$ cat config.mk
export PLATFORM = ihp-sg13g2
export DESIGN_NAME = mem_arbiter
export DESIGN_NICKNAME = d
export VERILOG_FILES = /design/src/rtl/cpu_types_pkg.sv /design/src/rtl/dp_types_pkg.sv /design/src/rtl/mem_arb_pick.sv /design/src/rtl/mem_arbiter.sv
export SDC_FILE = /design/constraint.sdc
export NUM_CORES = 1
export LEC_CHECK = 0
export BUFFER_PORTS_ARGS = -buffer_cell sg13g2_buf_2
export CORE_MARGIN = 35
export CORE_UTILIZATION = 30
export CTS_CLUSTER_SIZE = 8
export DETAILED_ROUTE_END_ITERATION = 8
export PLACE_DENSITY = 0.63
export SYNTH_ARGS = -nofsm -noshare
export SYNTH_HDL_FRONTEND = slang
export SYNTH_SLANG_ARGS = --single-unit
$ cat constraint.sdc
create_clock -name CLK -period 1.3 [get_ports CLK]
set_input_delay 0.13 -clock CLK [delete_from_list [all_inputs] [get_ports CLK]]
set_output_delay 0.13 -clock CLK [all_outputs]
set_load 0.03 [all_outputs]
$ cat src/rtl/cpu_types_pkg.sv
// Purpose: CPU-wide shared types for the memory path.
//   word_t     - 32-bit machine word
//   ramstate_t - status reported by the RAM each cycle
package cpu_types_pkg;

  localparam int WORD_W = 32;

  typedef logic [WORD_W-1:0] word_t;

  typedef enum logic [1:0] {
    FREE   = 2'd0,
    BUSY   = 2'd1,
    ACCESS = 2'd2,
    ERROR  = 2'd3
  } ramstate_t;

endpackage

$ cat src/rtl/dp_types_pkg.sv
// Purpose: datapath-local types.
//   arb_state_t   - memory arbiter FSM state (also names the current grant)
//   is_data_grant - true when a state is one of the data-side grants
package dp_types_pkg;

  typedef enum logic [1:0] {
    IDLE   = 2'd0,
    IREAD  = 2'd1,
    DREAD  = 2'd2,
    DWRITE = 2'd3
  } arb_state_t;

  function automatic logic is_data_grant(input arb_state_t s);
    return (s == DREAD) || (s == DWRITE);
  endfunction

endpackage

$ cat src/rtl/mem_arb_pick.sv
// Purpose: combinational grant selection for the memory arbiter.
//   Data requests win unless the instruction side has already lost
//   STARVE_MAX grants in a row; write wins over read when both are raised.
// Ports:
//   iREN       in  instruction read request
//   dREN       in  data read request
//   dWEN       in  data write request
//   starve_cnt in  consecutive data grants taken while iREN was pending
//   next_grant out state to enter at the next edge (IDLE = no grant)
module mem_arb_pick
  import dp_types_pkg::*;
#(
  parameter int STARVE_MAX = 4,
  parameter int CNT_W      = $clog2(STARVE_MAX + 1)
) (
  input  logic             iREN,
  input  logic             dREN,
  input  logic             dWEN,
  input  logic [CNT_W-1:0] starve_cnt,
  output arb_state_t       next_grant
);

  logic w_force_i;

  // Grant decision: starvation override first, then data priority, then fetch.
  always_comb begin
    w_force_i  = iREN && (starve_cnt == CNT_W'(STARVE_MAX));
    next_grant = IDLE;
    if ((dREN || dWEN) && !w_force_i) begin
      next_grant = dWEN ? DWRITE : DREAD;
    end else if (iREN) begin
      next_grant = IREAD;
    end else begin
      next_grant = IDLE;
    end
  end

endmodule

$ cat src/rtl/mem_arbiter.sv
// Purpose: shares the single-ported RAM between instruction fetch and the
//   MEM-stage data path. One grant is latched per transaction and the RAM
//   controls stay stable until the RAM answers ACCESS. An IDLE cycle always
//   separates two transactions.
// Ports:
//   CLK, nRST                  clock (rising edge), async active-low reset
//   iREN, iaddr                instruction read request / address
//   dREN, dWEN, daddr, dstore  data read/write request, address, write value
//   iwait, dwait               1 while the corresponding request is not done
//   iload, dload               read data, valid in the cycle the wait drops
//   ramREN, ramWEN             RAM enables
//   ramaddr, ramstore          RAM address / write data
//   ramload, ramstate          RAM read data / RAM status (ramstate_t)
module mem_arbiter
  import cpu_types_pkg::*;
  import dp_types_pkg::*;
#(
  parameter int STARVE_MAX = 4
) (
  input  logic        CLK,
  input  logic        nRST,
  input  logic        iREN,
  input  logic [31:0] iaddr,
  input  logic        dREN,
  input  logic        dWEN,
  input  logic [31:0] daddr,
  input  logic [31:0] dstore,
  output logic        iwait,
  output logic        dwait,
  output logic [31:0] iload,
  output logic [31:0] dload,
  output logic        ramREN,
  output logic        ramWEN,
  output logic [31:0] ramaddr,
  output logic [31:0] ramstore,
  input  logic [31:0] ramload,
  input  logic [1:0]  ramstate
);

  localparam int              CNT_W      = $clog2(STARVE_MAX + 1);
  localparam logic [CNT_W-1:0] STARVE_SAT = CNT_W'(STARVE_MAX);

  arb_state_t       r_state;
  logic [CNT_W-1:0] r_starve_cnt;
  word_t            r_addr;
  word_t            r_store;

  arb_state_t w_pick;
  ramstate_t  w_ramstate;
  logic       w_access;
  logic       w_req_held;

  assign w_ramstate = ramstate_t'(ramstate);
  assign w_access   = (w_ramstate == ACCESS);

  mem_arb_pick #(
    .STARVE_MAX (STARVE_MAX),
    .CNT_W      (CNT_W)
  ) u_pick (
    .iREN       (iREN),
    .dREN       (dREN),
    .dWEN       (dWEN),
    .starve_cnt (r_starve_cnt),
    .next_grant (w_pick)
  );

  // Is the requester that owns the current grant still asking? Dropping it is a flush.
  always_comb begin
    w_req_held = 1'b0;
    case (r_state)
      IREAD:   w_req_held = iREN;
      DREAD:   w_req_held = dREN;
      DWRITE:  w_req_held = dWEN;
      default: w_req_held = 1'b0;
    endcase
  end

  // Grant FSM, anti-starvation counter and per-transaction address/data latches.
  always_ff @(posedge CLK or negedge nRST) begin
    if (!nRST) begin
      r_state      <= IDLE;
      r_starve_cnt <= '0;
      r_addr       <= 32'h0000_0000;
      r_store      <= 32'h0000_0000;
    end else begin
      case (r_state)
        IDLE: begin
          r_state <= w_pick;
          if (w_pick != IDLE) begin
            r_addr  <= is_data_grant(w_pick) ? daddr : iaddr;
            r_store <= dstore;
            // Only a data grant taken over a waiting fetch counts as starvation.
            if (is_data_grant(w_pick) && iREN) begin
              r_starve_cnt <= (r_starve_cnt == STARVE_SAT) ? STARVE_SAT
                                                           : r_starve_cnt + CNT_W'(1);
            end else begin
              r_starve_cnt <= '0;
            end
          end
        end
        IREAD, DREAD, DWRITE: begin
          // ERROR/BUSY/FREE simply hold, so an ERROR is retried transparently.
          if (w_access || !w_req_held) begin
            r_state <= IDLE;
          end
        end
        default: r_state <= IDLE;
      endcase
    end
  end

  // Output decode: RAM controls from the latched grant, completion follows ACCESS directly.
  always_comb begin
    ramREN   = 1'b0;
    ramWEN   = 1'b0;
    ramaddr  = 32'h0000_0000;
    ramstore = 32'h0000_0000;
    iwait    = 1'b1;
    dwait    = 1'b1;
    iload    = 32'h0000_0000;
    dload    = 32'h0000_0000;
    case (r_state)
      IREAD: begin
        ramREN   = 1'b1;
        ramaddr  = r_addr;
        ramstore = r_store;
        if (w_access) begin
          iwait = 1'b0;
          iload = ramload;
        end else begin
          iwait = 1'b1;
        end
      end
      DREAD: begin
        ramREN   = 1'b1;
        ramaddr  = r_addr;
        ramstore = r_store;
        if (w_access) begin
          dwait = 1'b0;
          dload = ramload;
        end else begin
          dwait = 1'b1;
        end
      end
      DWRITE: begin
        ramWEN   = 1'b1;
        ramaddr  = r_addr;
        ramstore = r_store;
        if (w_access) begin
          dwait = 1'b0;
        end else begin
          dwait = 1'b1;
        end
      end
      default: begin
        ramREN = 1'b0;
      end
    endcase
  end

endmodule
==> run metrics, run 1 <==
status finished with violations; failing checks max-fanout violations, negative setup slack; worst setup path category flop to primary output; DR DRC count 0; all-layer global routing usage 0.0661; CP top delay family buffers and inverters; synth cell count leaders and2_1, nor3_1, dfrbpq_1; Max Buffers Root-to-Sink 2; Seq/Total Area, Yosys 0.458; Slew @ Worst Pin 0.319 ns; die area 51500 um2; FILL cells 1354; syn avg cell area 16.7 um2; top cell type's share of synthesized area 0.458; Rows 40; PortBufs 266; Cell variety after synth 24; mux cell area share after synthesis 0.0811; PnR worst setup slack -0.00538 ns; dpl hpwl 23100 um; core area 23700 um2; largest stage delay on the critical path 0.20 ns; pre-CTS WS 0.0628 ns; wirelength, routed 28000 um; Routed Antenna Nets 0; Detailed Routing Iterations Pass 1 4; critical path cell sequence nand3b_1, nor2_2, buf_8, buf_16, buf_16, and2_1, buf_8; Compound-Gate Fraction of Synth Area 0.0204; crit path max fanout 8; CP arrival 1.18 ns; clock transition at the registers of the reported paths 0.03 ns; Starting Density 0.312; global route overflow 0; max-fanout violation count 1; final setup vio count 2; Mapped Cells 441; kind of start point of the critical path flop; critical path capture point type primary output; post-synthesis simple-gate area fraction 0.363; Register Area 3380 um2; CTS root buf buf_8; # nets final 922; clk sinks 69; CTS buffer count 17; Max VDD drop 0.0211 V; Ports 267; vias per cell 5.45; Die Height 227 um; via count 4340; worst hold slack 0.0301 ns; Slew Viols, Final 0; combinational power share 0.476; largest family of logic cells by synthesized area simple AND/OR/NAND/NOR gates; Synth Flop Type dfrbpq_1; Psw 4620 uW; number of global-route vias before repair 4412; Lkg Pwr 0.851 uW; layout cell share with drive strength beyond 1 0.466; GPL Wtd Cong 0.596; fmax 766 MHz; DR WL/cell 35.2 um; critical path's slowest cell dfrbpq_2; Iter 0 DRT Violations 189; HP Class input pin to flop; ant diodes 0; first-pass GRT wire length 36600 um; switching part of the total 0.332; area delta synth->final 63.1%; most frequent cell after synthesis and2_1; area of the multi-input gates 3460 um2; Synth warnings 1; Synth area leader dfrbpq_1; internal power 9290 uW; xor and xnor fraction of the mapped netlist area 0.00197; Yosys reg bits 69; Taps Inserted 0; largest net degree at the start of global routing 17; H-tree depth 4; pwr/cell area 1150 nW/um2; crit share post-route 1.00; post-layout min period 1.31 ns; slew margin rel. 0.873; final number of hold-violating endpoints 0; Skew-Pair Late Insertion Delay 0.29 ns; clock power share 0.189; top post-synthesis cells by area dfrbpq_1, and2_1, nor3_1, mux2_1, nor3_2; initial antenna violation count 0; Max-Cap Viols 0; Seq pwr share 0.334; width of the die 227 um; Critical Path RT 1.17 ns; CTS tree built; CP bufs+invs 4; Syn Nets 576; Mapped Area 7390 um2; RSZ-0062 raised after global routing true; Worst Skew 0.00691 ns
==> final cells by class <==
class | instances | share of cell area
repair buffers | 367 | 0.363
multi-input cells | 328 | 0.287
flip-flops and latches | 69 | 0.281
clock buffers | 17 | 0.0622
clock inverters | 11 | 0.00497
inverters | 4 | 0.00181
==> power groups by stage <==
stage	registers [uW]	logic [uW]	clock network, uW
after floorplan	4510	4060	0
after global placement	4670	5750	0
after detailed placement	4680	5800	0
after CTS	4660	6200	2680
after global routing	4730	7100	2770
final	4650	6620	2630
==> placed cells by master, fill, tap and decap left out, types with 3 or more instances in the layout <==
cell type      synthesis  routed
buf_2                 20     224
and2_1               130     121
nor3_1                70      70
dfrbpq_1              69      67
buf_8                 10      57
buf_1                  3      45
nor2_1                35      35
mux2_1                33      33
nor3_2                29      29
buf_4                  7      28
buf_16                 0      18
inv_1                  4      15
dlygate4sd3_1          0      12
and2_2                 0       9
o21ai_1                8       8
nand2_1                5       5
nand2b_1               3       3
a21oi_1                3       3
==> routing by layer <==
| layer | track usage | wire [um] | up-vias |
|---|---|---|---|
| Metal2 | 0.167 | 16000 | 2059 |
| Metal5 | 0 | 0 | - |
| Metal4 | 0.00208 | 689 | 0 |
| Metal3 | 0.102 | 11300 | 64 |
| Metal1 | - | - | 2217 |
==> worst paths after layout <==
| path | from | end | slack, ns | cells after the start |
|---|---|---|---|---|
| max reg2reg | r_state[1]$_DFFE_PN0P_ | r_store[3]$_DFFE_PN0P_ | 0.10 | 6 |
| min reg2reg | r_state[0]$_DFFE_PN0P_ | r_state[0]$_DFFE_PN0P_ | 0.31 | 2 |
| max | r_state[1]$_DFFE_PN0P_ | dload[6] | -0.005 | 7 |
| min | dstore[30] | r_store[30]$_DFFE_PN0P_ | 0.03 | 2 |
| max in group asynchronous | nRST | r_addr[17]$_DFFE_PN0P_ | 0.83 | 3 |
| min in group asynchronous | nRST | r_store[7]$_DFFE_PN0P_ | 0.09 | 1 |
==> through the flow <==
step | instance area, um2 | TNS [ns] | total power, uW | std cells | utilization
final | 12000 | -0.00594 | 13900 | 796 | 0.509
after global routing | 12000 | -1.02 | 14600 | 796 | 0.509
after CTS | 11100 | -0.222 | 13500 | 778 | 0.470
after detailed placement | 9900 | 0 | 10500 | 741 | 0.419
after global placement | 9900 | 0 | 10400 | 741 | 0.419
after floorplan | 7390 | 0 | 8570 | 441 | -
==> state kept, by name, summed over array words and instances, names as in the netlist <==
signal and flops:
r_state 2, r_addr 32, r_starve_cnt 3, r_store 32
==> what timing repair did <==
item                       in CTS  in global routing
hold buffers                    0                 12
hold endpoints to repair        0                 12
setup endpoints to repair     109                 89
pin swaps                       8                 24
setup buffers                   9                  8
gates resized for setup        64                 98
==> cells by family (layout without fill, tap and decap cells) <==
family          Yosys count  in the layout
xor+xnor                  1              1
mux                      33             33
flops                    69             69
simple gates            279            279
buf+inv                  44            399
compound gates           15             15
(Power assumes the default switching activity.)
==> run 2, diff against run 1 <==
Settings changed: CORE_UTILIZATION 30 to 46, PLACE_DENSITY 0.63 to 0.88.
==> run metrics, run 2 (synthesized netlist as in run 1, its figures left out) <==
Rows 32; first-pass GRT wire length 44100 um; wirelength, routed 36800 um; Routed Antenna Nets 0; worst r2r src r_state[0]$_DFFE_PN0P_; PortBufs 266; max-fanout violation count 1; # nets final 951; CTS root buf buf_4; dpl hpwl 23100 um; critical path capture point type primary output; post-layout min period 1.46 ns; Slew @ Worst Pin 0.349 ns; most repeated library cell on the critical path buf_8; clk sinks 69; Skew-Pair Late Insertion Delay 0.34 ns; clock transition at the registers of the reported paths 0.04 ns; Max VDD drop 0.0166 V; pwr/cell area 1150 nW/um2; worst setup path category flop to primary output; Lkg Pwr 0.326 uW; crit share post-route 1.12; vias per cell 6.56; reg2reg end r_store[7]$_DFFE_PN0P_; Starting Density 0.484; Die Height 197 um; most frequent cells in the layout buf_2, buf_8, and2_1; Final Util 0.875; Detailed Routing Iterations Pass 1 5; width of the die 197 um; Top Metal Used Metal5; CTS buffer count 17; Max Buffers Root-to-Sink 2; cells on worst reg2reg path 6; critical path's slowest cell dfrbpq_2; fmax 687 MHz; kind of start point of the critical path flop; core area 15300 um2; Taps Inserted 0; CP top delay family simple AND/OR/NAND/NOR gates; reg2reg setup slack 0.02 ns; via count 5415; Max-Cap Viols 0; global route overflow 0; Finished Layout Cells 825; largest net degree at the start of global routing 17; critical path cell sequence nand3b_1, nor2_2, buf_8, buf_2, and2_1, buf_8; largest stage delay on the critical path 0.22 ns; Iter 0 DRT Violations 533; status finished with violations; cell count after placement 739; CTS tree built; area delta synth->final 80.9%; GPL Wtd Cong 0.598; Metal4 wire len 3200 um; H-tree depth 4; ant diodes 0; most common cell after layout, fill and taps aside buf_2; layout cell share with drive strength beyond 1 0.501; Worst Skew 0.00633 ns; wire length on Metal3 13600 um; crit path max fanout 7; DR WL/cell 44.6 um; number of global-route vias before repair 4798; initial antenna violation count 0; RSZ-0062 raised after global routing true; final setup vio count 108; min-delay src dstore[2]; DR DRC count 0; slew margin rel. 0.861; Hold Path End r_store[2]$_DFFE_PN0P_; PnR worst setup slack -0.156 ns; CP arrival 1.33 ns; Slew Viols, Final 0; Critical Path RT 1.17 ns; total power 15300 uW; failing checks max-fanout violations, negative setup slack; all-layer global routing usage 0.107; Largest regs r_addr x32, r_store x32, r_starve_cnt x3; final number of hold-violating endpoints 0; wire length on Metal2 19900 um; die area 38700 um2; hold path cells 2; HP Class input pin to flop; Ports 267; CP bufs+invs 3; Final TNS setup -7.16 ns
[run 2: cell types whose count changed in the layout (fill, tap and decap cells not counted), sizes merged]
cell         delta
dlygate4sd3    +19
buf            +10
[run 2: worst max-delay path by stage]
| stage | cells after the start | slack [ns] | from | end |
|---|---|---|---|---|
| after floorplan | 5 | 0.18 | r_state[1]$_DFFE_PN0P_ | dload[10] |
| after global placement | 7 | 0.17 | ramstate[0] | iload[31] |
| after detailed placement | 6 | 0.08 | r_state[1]$_DFFE_PN0P_ | ramaddr[26] |
| after CTS | 7 | -0.08 | r_state[1]$_DFFE_PN0P_ | iload[9] |
| after global routing | 6 | -0.21 | r_state[1]$_DFFE_PN0P_ | dload[24] |
| final | 6 | -0.16 | r_state[1]$_DFFE_PN0P_ | dload[24] |
[run 2: report_power, final]
part / internal, uW / switching [uW] / total (uW)
sequential: 4290 / 478 / 4760
combinational: 4650 / 4230 / 8890
clock: 954 / 700 / 1650
[run 2: layer usage]
layer,up-vias,track usage
Metal2,2738,0.294
Metal4,8,0.00564
Metal3,401,0.145
Metal5,-,0
Metal1,2268,-
[run 2: final cells by class]
type	count	area, um2
Clock buffer	17	392
Clock inverter	11	59.9
Fill cell	405	1910
Inverter	4	21.8
Multi-Input combinational cell	328	3510
Sequential cell	69	3380
Timing Repair Buffer	396	6000
[run 2: repair_timing]
item / CTS / global route
pin swaps: 48 / 17
setup buffers: 14 / 17
gates resized for setup: 196 / 144
endpoints found under the setup margin: 119 / 127
hold buffers: 29 / 2
endpoints found under the hold margin: 29 / 2
[run 2: worst reg2reg max path: stages, from the launching register on]
cell and delay [ns]:
dfrbpq_2 0.21, or2_2 0.20, buf_1 0.10, a21oi_2 0.10, buf_2 0.16, buf_1 0.18, mux2_1 0.20
[run 2: through the flow]
step / hold WS (ns) / setup slack [ns] / area [um2]
after floorplan: 0.227 / 0.176 / 7390
after global routing: -0.00193 / -0.207 / 13400
after CTS: 0.000979 / -0.0752 / 12300
final: 0.0169 / -0.156 / 13400
after detailed placement: 0.301 / 0.0818 / 9880
after global placement: 0.303 / 0.171 / 9880
==> run 3, diff against run 2 <==
Settings changed: ABC_AREA set to 1, ABC_CLOCK_PERIOD_IN_PS set to 1300, CELL_PAD_IN_SITES_DETAIL_PLACEMENT set to 1, CELL_PAD_IN_SITES_GLOBAL_PLACEMENT set to 2, CORE_UTILIZATION 46 to 26, PLACE_DENSITY 0.88 to 0.89.
==> run metrics, run 3 <==
Slew Viols, Final 0; crit share post-route 1.03; clk sinks 69; Starting Density 0.271; Top Metal Used Metal4; total power 13800 uW; kind of start point of the critical path flop; Syn Nets 749; Final Util 0.475; Largest regs r_addr x32, r_store x32, r_starve_cnt x3; width of the die 243 um; Finished Layout Cells 1005; global route overflow 0; largest net degree at the start of global routing 17; H-tree depth 4; GPL Wtd Cong 0.640; die area 59000 um2; most common cell after layout, fill and taps aside buf_2; Metal4 wire len 545 um; status finished with violations; Skew-Pair Late Insertion Delay 0.30 ns; Max VDD drop 0.0117 V; HP Class input pin to flop; Die Height 243 um; DR DRC count 0; crit path max fanout 6; ant diodes 0; PortBufs 266; Slew @ Worst Pin 0.236 ns; Yosys reg bits 69; critical path capture point type primary output; # nets final 1131; Max-Cap Viols 0; DR WL/cell 34.8 um; area delta synth->final 75.4%; synth cell count leaders nand2_1, nand3_1, dfrbpq_1; Routed Antenna Nets 0; CP bufs+invs 4; all-layer global routing usage 0.0718; top cell type's share of synthesized area 0.435; syn avg cell area 12.6 um2; CP top delay family buffers and inverters; Final TNS setup -0.126 ns; via count 5149; Critical Path RT 1.17 ns; clock transition at the registers of the reported paths 0.03 ns; vias per cell 5.12; core area 28700 um2; Lkg Pwr 0.978 uW; final setup vio count 12; first-pass GRT wire length 45500 um; Max Buffers Root-to-Sink 2; RSZ-0062 raised after global routing true; failing checks max-fanout violations, negative setup slack; CTS root buf buf_8; critical path cell sequence buf_8, nand3_1, nand2b_2, buf_8, buf_8, nor2_2, buf_8; top post-synthesis cells by area dfrbpq_1, nand2_1, nand3_1, nor2b_1, nor2_1; wire length on Metal3 16700 um; pwr/cell area 1010 nW/um2; Detailed Routing Iterations Pass 1 4; Seq/Total Area, Yosys 0.435; fmax 750 MHz; Cell variety after synth 17; cell count after placement 927; Synth Flop Type dfrbpq_1; final number of hold-violating endpoints 0; slew margin rel. 0.906; CTS tree built; most frequent cell after synthesis nand2_1; CTS buffer count 17; max-fanout violation count 1; most repeated library cell on the critical path buf_8; Ports 267; wire length on Metal2 17700 um; layout cell share with drive strength beyond 1 0.401; number of global-route vias before repair 5597; worst hold slack 0.0164 ns; CP arrival 1.20 ns; Taps Inserted 0; largest stage delay on the critical path 0.19 ns; Rows 44; dpl hpwl 27000 um; wirelength, routed 34900 um; PnR worst setup slack -0.0330 ns; post-layout min period 1.33 ns; critical path's slowest cell dfrbpq_2; FILL cells 2052; Mapped Cells 614; Synth warnings 1; initial antenna violation count 0; Synth area leader dfrbpq_1; Worst Skew 0.00665 ns; worst setup path category flop to primary output; most frequent cells in the layout buf_2, nand2_1, nand3_1; Mapped Area 7760 um2; Iter 0 DRT Violations 235
## run 3: tightest hold or removal path, stage by stage
cell and delay (ns):
buf_2 0.06, nand2_1 0.04, nand2_1 0.04
## run 3: path summary, 6_finish.rpt
path	cells after the start	slack, ns	start	to
min in group asynchronous	1	0.09	nRST	r_store[29]$_DFFE_PN0P_
max in group asynchronous	3	0.82	nRST	r_addr[27]$_DFFE_PN0P_
min	3	0.02	dstore[4]	r_store[4]$_DFFE_PN0P_
max reg2reg	10	0.08	r_state[1]$_DFFE_PN0P_	r_store[15]$_DFFE_PN0P_
max	7	-0.03	r_state[1]$_DFFE_PN0P_	dload[25]
min reg2reg	2	0.30	r_store[23]$_DFFE_PN0P_	r_store[23]$_DFFE_PN0P_
## run 3: metrics by stage
step / cell area [um2] / setup WS, ns
finish: 13600 / -0.0330
CTS: 12500 / -0.0457
floorplan: 7760 / 0.0676
global placement: 10600 / 0.115
global route: 13600 / -0.124
detailed placement: 10600 / 0.0621
## run 3: cell type report
type                    instances  area [um2]  share of cell area
clock inverters                11        59.9             0.00440
inverters                      38         209              0.0153
flip-flops and latches         69        3380               0.248
repair buffers                414        5330               0.391
clock buffers                  17         749              0.0550
multi-input cells             456        3890               0.285
## run 3: report_power, final
part           total (uW)  switching [uW]  internal, uW
Combinational        6430            3600          2830
Clock                2670             802          1860
Sequential           4660             344          4310
## run 3: what timing repair did
| item | 4_1_cts | 5_1_grt |
|---|---|---|
| gates resized for setup | 103 | 153 |
| endpoints found under the hold margin | 28 | 2 |
| hold buffers | 28 | 2 |
| setup endpoints to repair | 122 | 124 |
| setup buffers | 12 | 10 |
| pin swaps | 0 | 4 |
## run 3: cells by family after synthesis
| family | after synthesis | share of synthesized area |
|---|---|---|
| AOI/OAI and AO/OA | 3 | 0.00351 |
| xor gates and xnor gates | 2 | 0.00374 |
| buffers and inverters | 89 | 0.0935 |
| DFF | 69 | 0.435 |
| and+or+nand+nor | 451 | 0.464 |
## run 3: routing by layer
| layer | up-vias | track usage |
|---|---|---|
| Metal5 | - | 0 |
| Metal3 | 74 | 0.129 |
| Metal4 | 0 | 0.000587 |
| Metal2 | 2348 | 0.160 |
| Metal1 | 2727 | - |
